### config.mk
export PLATFORM = asap7
export DESIGN_NAME = chan_frame_buffer
export DESIGN_NICKNAME = d
export VERILOG_FILES = /design/src/rtl/chan_frame_buffer.sv
export SDC_FILE = /design/constraint.sdc
export NUM_CORES = 2
export LEC_CHECK = 0
export BUFFER_PORTS_ARGS = -buffer_cell BUFx4_ASAP7_75t_R
export CORE_MARGIN = 1.5
export CORE_UTILIZATION = 56
export CORNER = TC
export CTS_CLUSTER_DIAMETER = 40
export DETAILED_ROUTE_END_ITERATION = 7
export GPL_ROUTABILITY_DRIVEN = 0
export PLACE_DENSITY = 0.74
export SLEW_MARGIN = 10
export SYNTH_ARGS = -nofsm -noshare
export SYNTH_HDL_FRONTEND = slang
export SYNTH_SLANG_ARGS = --single-unit
### constraint.sdc
# times in ps, capacitances in fF
create_clock -name Clk -period 490 [get_ports Clk]
set_input_delay 49 -clock Clk [delete_from_list [all_inputs] [get_ports Clk]]
set_output_delay 49 -clock Clk [all_outputs]
set_load 1 [all_outputs]
### src/rtl/chan_frame_buffer.sv
// Ping-pong frame buffer: collects channelizer samples into whole frames and streams them out in order.
// Define CHAN_FRAME_BUFFER_POWER_EN to add the Output_power port (I*I+Q*Q of each readout word).
module chan_frame_buffer #(
    parameter int NUM_CHANNELS        = 32,
    parameter int CHANNEL_INDEX_WIDTH = $clog2(NUM_CHANNELS),
    parameter int DATA_WIDTH          = 25
) (
    input  logic                           Clk,
    input  logic                           Rst,
    input  logic                           Input_valid,
    input  logic [CHANNEL_INDEX_WIDTH-1:0] Input_index,
    input  logic signed [DATA_WIDTH-1:0]   Input_data [2],
    output logic                           Output_valid,
    input  logic                           Output_ready,
    output logic [CHANNEL_INDEX_WIDTH-1:0] Output_index,
    output logic signed [DATA_WIDTH-1:0]   Output_data [2],
    output logic                           Output_last,
`ifdef CHAN_FRAME_BUFFER_POWER_EN
    output logic [2*DATA_WIDTH:0]          Output_power,
`endif
    output logic                           Error_sequence,
    output logic                           Error_overflow
);

    localparam int IW = CHANNEL_INDEX_WIDTH;
    localparam int WW = 2 * DATA_WIDTH;
    localparam logic [IW-1:0] LAST_IDX = IW'(NUM_CHANNELS - 1);
    localparam logic [IW-1:0] IDX_ONE  = IW'(1);

    typedef enum logic [1:0] {W_SYNC, W_FILL, W_DROP} wr_state_t;
    typedef enum logic       {R_IDLE, R_READ}         rd_state_t;

    // Bank b occupies addresses {b, index}; each word packs {Q, I}.
    logic [WW-1:0] mem [2*NUM_CHANNELS];

    logic [1:0]    full;
    logic [1:0]    full_nxt;
    logic          wr_bank;
    logic          rd_bank;
    logic          rd_bank_nxt;
    logic          free_bank;

    wr_state_t     wr_state;
    wr_state_t     wr_state_nxt;
    logic [IW-1:0] wr_exp;
    logic [IW-1:0] wr_exp_nxt;
    logic          wr_en;
    logic          set_full;
    logic          seq_err;
    logic          ovf_err;

    rd_state_t     rd_state;
    rd_state_t     rd_state_nxt;
    logic [IW-1:0] rd_cnt;
    logic [IW-1:0] rd_cnt_nxt;
    logic [IW-1:0] rd_idx;
    logic          rd_issue;

    logic          s1_valid;
    logic [IW-1:0] s1_idx;
    logic [WW-1:0] s1_word;

    logic          advance;
    logic          free_en;
    logic          bank_free;
    logic          idx_zero;

    assign advance  = !Output_valid || Output_ready;
    assign free_en  = Output_valid && Output_ready && Output_last;
    assign idx_zero = (Input_index == '0);
    // A bank released this very cycle already counts as free for the writer.
    assign bank_free = !full[wr_bank] || (free_en && (free_bank == wr_bank));

    // ------------------------------------------------------------------ writer
    // NOTE: every signal driven here gets a default first, so no path leaves one unassigned and no latch is inferred.
    always_comb begin
        wr_state_nxt = wr_state;
        wr_exp_nxt   = wr_exp;
        wr_en        = 1'b0;
        set_full     = 1'b0;
        seq_err      = 1'b0;
        ovf_err      = 1'b0;
        unique case (wr_state)
            W_SYNC: begin
                if (Input_valid && idx_zero) begin
                    if (bank_free) begin
                        wr_en        = 1'b1;
                        wr_exp_nxt   = IDX_ONE;
                        wr_state_nxt = W_FILL;
                    end else begin
                        ovf_err      = 1'b1;
                        wr_state_nxt = W_DROP;
                    end
                end
            end
            W_DROP: begin
                if (Input_valid && idx_zero && bank_free) begin
                    wr_en        = 1'b1;
                    wr_exp_nxt   = IDX_ONE;
                    wr_state_nxt = W_FILL;
                end
            end
            W_FILL: begin
                if (Input_valid) begin
                    if (Input_index == wr_exp) begin
                        wr_en = 1'b1;
                        if (wr_exp == LAST_IDX) begin
                            set_full     = 1'b1;
                            wr_state_nxt = W_SYNC;
                        end else begin
                            wr_exp_nxt = wr_exp + IDX_ONE;
                        end
                    end else begin
                        // Partial frame is abandoned; a fresh index 0 restarts it in place.
                        seq_err = 1'b1;
                        if (idx_zero) begin
                            wr_en      = 1'b1;
                            wr_exp_nxt = IDX_ONE;
                        end else begin
                            wr_state_nxt = W_SYNC;
                        end
                    end
                end
            end
            default: wr_state_nxt = W_SYNC;
        endcase
    end

    always_comb begin
        full_nxt = full;
        if (free_en)  full_nxt[free_bank] = 1'b0;
        if (set_full) full_nxt[wr_bank]   = 1'b1;
    end

    // NOTE: state registers use non-blocking assignments so every flop samples pre-edge values.
    always_ff @(posedge Clk) begin
        if (!Rst) begin
            wr_state       <= W_SYNC;
            wr_exp         <= '0;
            wr_bank        <= 1'b0;
            free_bank      <= 1'b0;
            full           <= 2'b00;
            Error_sequence <= 1'b0;
            Error_overflow <= 1'b0;
        end else begin
            wr_state       <= wr_state_nxt;
            wr_exp         <= wr_exp_nxt;
            full           <= full_nxt;
            Error_sequence <= seq_err;
            Error_overflow <= ovf_err;
            if (set_full) wr_bank   <= ~wr_bank;
            if (free_en)  free_bank <= ~free_bank;
        end
    end

    // ------------------------------------------------------------------ reader
    always_comb begin
        rd_state_nxt = rd_state;
        rd_cnt_nxt   = rd_cnt;
        rd_bank_nxt  = rd_bank;
        rd_issue     = 1'b0;
        rd_idx       = rd_cnt;
        unique case (rd_state)
            R_IDLE: begin
                if (advance && full[rd_bank]) begin
                    rd_issue     = 1'b1;
                    rd_idx       = '0;
                    rd_cnt_nxt   = IDX_ONE;
                    rd_state_nxt = R_READ;
                end
            end
            R_READ: begin
                if (advance) begin
                    rd_issue = 1'b1;
                    if (rd_cnt == LAST_IDX) begin
                        // Going idle here costs no bubble: IDLE issues the next bank's word 0 on the following edge.
                        rd_cnt_nxt   = '0;
                        rd_bank_nxt  = ~rd_bank;
                        rd_state_nxt = R_IDLE;
                    end else begin
                        rd_cnt_nxt = rd_cnt + IDX_ONE;
                    end
                end
            end
            default: rd_state_nxt = R_IDLE;
        endcase
    end

    // NOTE: the frame store has no reset; the full flags gate every read, so stale contents are never emitted.
    always_ff @(posedge Clk) begin
        if (Rst && wr_en) mem[{wr_bank, Input_index}] <= {Input_data[1], Input_data[0]};
        if (rd_issue)     s1_word <= mem[{rd_bank, rd_idx}];
    end

`ifdef CHAN_FRAME_BUFFER_POWER_EN
    logic signed [DATA_WIDTH-1:0] s1_i;
    logic signed [DATA_WIDTH-1:0] s1_q;
    logic signed [WW:0]           ext_i;
    logic signed [WW:0]           ext_q;
    logic signed [WW:0]           pow_sum;

    assign s1_i    = s1_word[DATA_WIDTH-1:0];
    assign s1_q    = s1_word[WW-1:DATA_WIDTH];
    assign ext_i   = (WW+1)'(s1_i);
    assign ext_q   = (WW+1)'(s1_q);
    assign pow_sum = ext_i * ext_i + ext_q * ext_q;
`endif

    // Memory-read stage and output register stall together whenever the output word is held.
    always_ff @(posedge Clk) begin
        if (!Rst) begin
            rd_state       <= R_IDLE;
            rd_cnt         <= '0;
            rd_bank        <= 1'b0;
            s1_valid       <= 1'b0;
            s1_idx         <= '0;
            Output_valid   <= 1'b0;
            Output_last    <= 1'b0;
            Output_index   <= '0;
            Output_data[0] <= '0;
            Output_data[1] <= '0;
`ifdef CHAN_FRAME_BUFFER_POWER_EN
            Output_power   <= '0;
`endif
        end else begin
            rd_state <= rd_state_nxt;
            rd_cnt   <= rd_cnt_nxt;
            rd_bank  <= rd_bank_nxt;
            if (advance) begin
                s1_valid     <= rd_issue;
                s1_idx       <= rd_idx;
                Output_valid <= s1_valid;
                Output_last  <= s1_valid && (s1_idx == LAST_IDX);
                if (s1_valid) begin
                    Output_index   <= s1_idx;
                    Output_data[0] <= s1_word[DATA_WIDTH-1:0];
                    Output_data[1] <= s1_word[WW-1:DATA_WIDTH];
`ifdef CHAN_FRAME_BUFFER_POWER_EN
                    Output_power   <= $unsigned(pow_sum);
`endif
                end
            end
        end
    end

endmodule

==> impl_metrics.csv <==
group,metric,value,unit
critical_path,r2r_slack,-52,ps
critical_path,cp.arrival,655,ps
yosys,synth_top_area_share,43.5,%
drt,vias,161144,
sta,final.setup.worst_slack,-52.0,ps
sta,drv_slew,52,
power,power_frac_clock,45.8,%
power,power_frac_seq,52.2,%
sta,finalSetupViolCount,22,
sta,worst_slew_pin_slew,367,ps
power,ir_worst_vdd,3920,uV
drt,wirelength,65500,um
sta,rsz0062_at_grt,"true",
critical_path,startpoint_type,"flip-flop",
floorplanning,die-width,66.2,um
power,combPwrFrac,2.0,%
global_routing,grt_overflow,0,
min_path,holdPathStages,2,
sta,timing.final.crit_share,111,%
power,netSwitchingFraction,20.6,%
layout,final_common_cell,"OA21x2",
sta,tns,-382,ps
power,p_leak,2760,nW
cts,cts_tree,"built",
layout,area_growth_syn_to_layout,4.73,%
sta,fin_skew,16.6,ps
yosys,ys_top_cells_by_area,"DFFHQNx1 (44%), OA21x2 (16%), NAND2x1 (13%)",
floorplanning,core_area,3970,sq um
floorplanning,io_pins,118,
outcome,violations,"max-slew violations, negative setup slack",
yosys,ys_seq_area_share,43.5,%
yosys,synth_fp_nets,16659,
place,pre_cts_slack,-14.7,ps
cts,cts-htree-levels,4,
drt,vias_per_cell,9.53,
place,io_buffers,117,
power,p_int,12.4,mW
drt,wire_per_inst,3.88,um
power,p_total,15.6,mW
drt,drtPass1Iterations,7,
layout,drive_above_1_share,39.9,%
yosys,synth_cells,16600,
critical_path,timing.rr.end,"s1_word[22]",
min_path,worst_hold_path.endpoint,"mem[46][8]",
drt,drt_iter0_drc,4033,
yosys,syn_area,2230,sq um
global_routing,grt_pass1_wl,90300,um
yosys,synthDistinctLibCells,43,
run,drv_cap,0,
critical_path,crit_fanout,94,
place,dp_hpwl,41400,um
global_routing,first_global_vias,132476,
floorplanning,fp-row-count,233,
critical_path,crit_required,603,ps
min_path,holdCritStartpoint,"Input_data[33]",
outcome,outcome,"finished with violations",
drt,ant_nets,0,
yosys,async_reset_ff_share,0,%
global_routing,grt_max_degree,194,
layout,antenna_cells,0,
critical_path,cp-end-kind,"flip-flop",
yosys,synthFlopType,"DFFHQNx1",
cts,cts_buffer_depth,4,
critical_path,reg2reg_depth,10,
yosys,yosys_warnings,1,
layout,nNetsFinal,16125,
sta,hold_violations,0,
global_routing,grt_usage,17.0,%
cts,cts_root_buffer,"BUFx16f",
cts,cts_buffers,180,
sta,max_freq,1850,MHz
drt,drc,0,
critical_path,r2r_start,"rd_cnt[0]",
sta,period_needed,542,ps
power,p_per_area,6680,nW/um^2
sta,relSlewSlack,-14.7,%
cts,clkSlewWorstSetupHoldPaths,19,ps
floorplanning,initial_core_util,56.2,%
cts,cts_sinks,3333,
power,p_switching,3.22,mW
cts,clock_latency,135,ps
yosys,syn_avg_cell_area,0.135,sq um
layout,final_cell_mix,"OA21x2 (3602), NAND2x1 (3374), DFFHQNx1 (3330), AO21x1 (1301), AND2x2 (779)",
yosys,synth_largest_area_cell,"DFFHQNx1",
floorplanning,dieArea,4380,sq um
critical_path,path_class,"reg -> reg",
min_path,hold_class,"in -> reg",
floorplanning,dieHeight,66.2,um
sta,whs,15.0,ps
yosys,synth_seq_cells,3333,
[per-layer routing]
metal  routed length (um)  global-route usage [%]  up-vias  share of wire, %
M7                     20                  0.0212        -             0.031
M6                     97                   0.206        6              0.15
M5                   1430                    2.29       38               2.2
M4                  11700                    7.30      976                18
M3                  30700                    33.8    13774                47
M2                  21700                    39.4    90489                33
M1                      -                       -    55861                 -
[cell type report]
class,count,area [sq um]
flip-flops and latches,3333,972
clock inverters,36,5.09
clock buffers,288,92.2
inverters,154,6.91
well taps,701,20.4
multi-input cells,11300,1120
fillers,19693,1630
repair buffers,1097,125
[cells by family after synthesis]
kind of cell | share of synthesized area, %
XOR/XNOR | 0.0385
AND/OR/NAND/NOR | 19.1
buffers and inverters | 6.48
flip-flops | 43.5
AO/OA/AOI/OAI | 30.9
[how the worst max path moves through the flow]
stage	cells after the start	slack (ps)	start	end
floorplan	10	97	rd_bank	s1_word[18]
global placement	11	-16	Input_index[3]	mem[11][11]
detailed placement	11	-15	Input_index[3]	mem[11][18]
CTS	11	6	rd_bank	s1_word[28]
global route	11	-4	Output_last	mem[8][11]
finish	10	-52	rd_cnt[0]	s1_word[22]
[critical path: stages, from the launching register on]
cell	delay, ps
DFFHQNx3	80
BUFx24	36
BUFx24	29
AND2x4	74
AO21x1	23
AND2x2	19
OA21x2	27
OR4x1	35
AO32x1	32
OA211x2	41
AOI211x1	16
[metrics by stage]
stage / utilization, % / cells / cell area (sq um)
2_1_floorplan: - / 16600 / 2230
5_1_grt: 58.9 / 16909 / 2340
3_5_place_dp: 56.0 / 16406 / 2230
4_1_cts: 58.8 / 16880 / 2330
3_3_place_gp: 56.0 / 16406 / 2230
6_report: 58.9 / 16909 / 2340
[power groups by stage]
stage | clock network [mW] | logic (mW) | registers (mW)
6_report | 7.15 | 0.320 | 8.15
5_1_grt | 7.33 | 0.330 | 8.14
4_1_cts | 7.11 | 0.315 | 8.17
3_5_place_dp | 0 | 0.289 | 8.42
3_3_place_gp | 0 | 0.288 | 8.42
2_1_floorplan | 0 | 0.249 | 8.41
[flip-flops by register name (all words and copies together) (netlist names), 2 cells and up]
register      count
mem            3200
Output_data      50
s1_word          50
wr_exp            5
Output_index      5
rd_cnt            5
s1_idx            5
full              2
wr_state          2
[timing repair]
item / in CTS / in global routing
pin swaps: 0 / 13
endpoints found under the setup margin: 9 / 91
hold buffers: 150 / 0
gates resized for setup: 1 / 34
endpoints found under the hold margin: 1998 / 0
gates cloned: 0 / 6
setup buffers: 0 / 21
[cells in the mapped netlist, types with 127 or more instances]
master    number
BUFx2       1496
INVx1        152
BUFx3        294
AOI211x1     150
AO221x1      406
OA211x2      411
NAND2x1     3380
AO22x1       143
DFFHQNx1    3333
AND3x1       267
OR3x1        233
OA21x2      3602
AND2x2       786
OAI21x1      127
AO21x1      1302
Note: power is estimated with default switching activity, not from simulation.
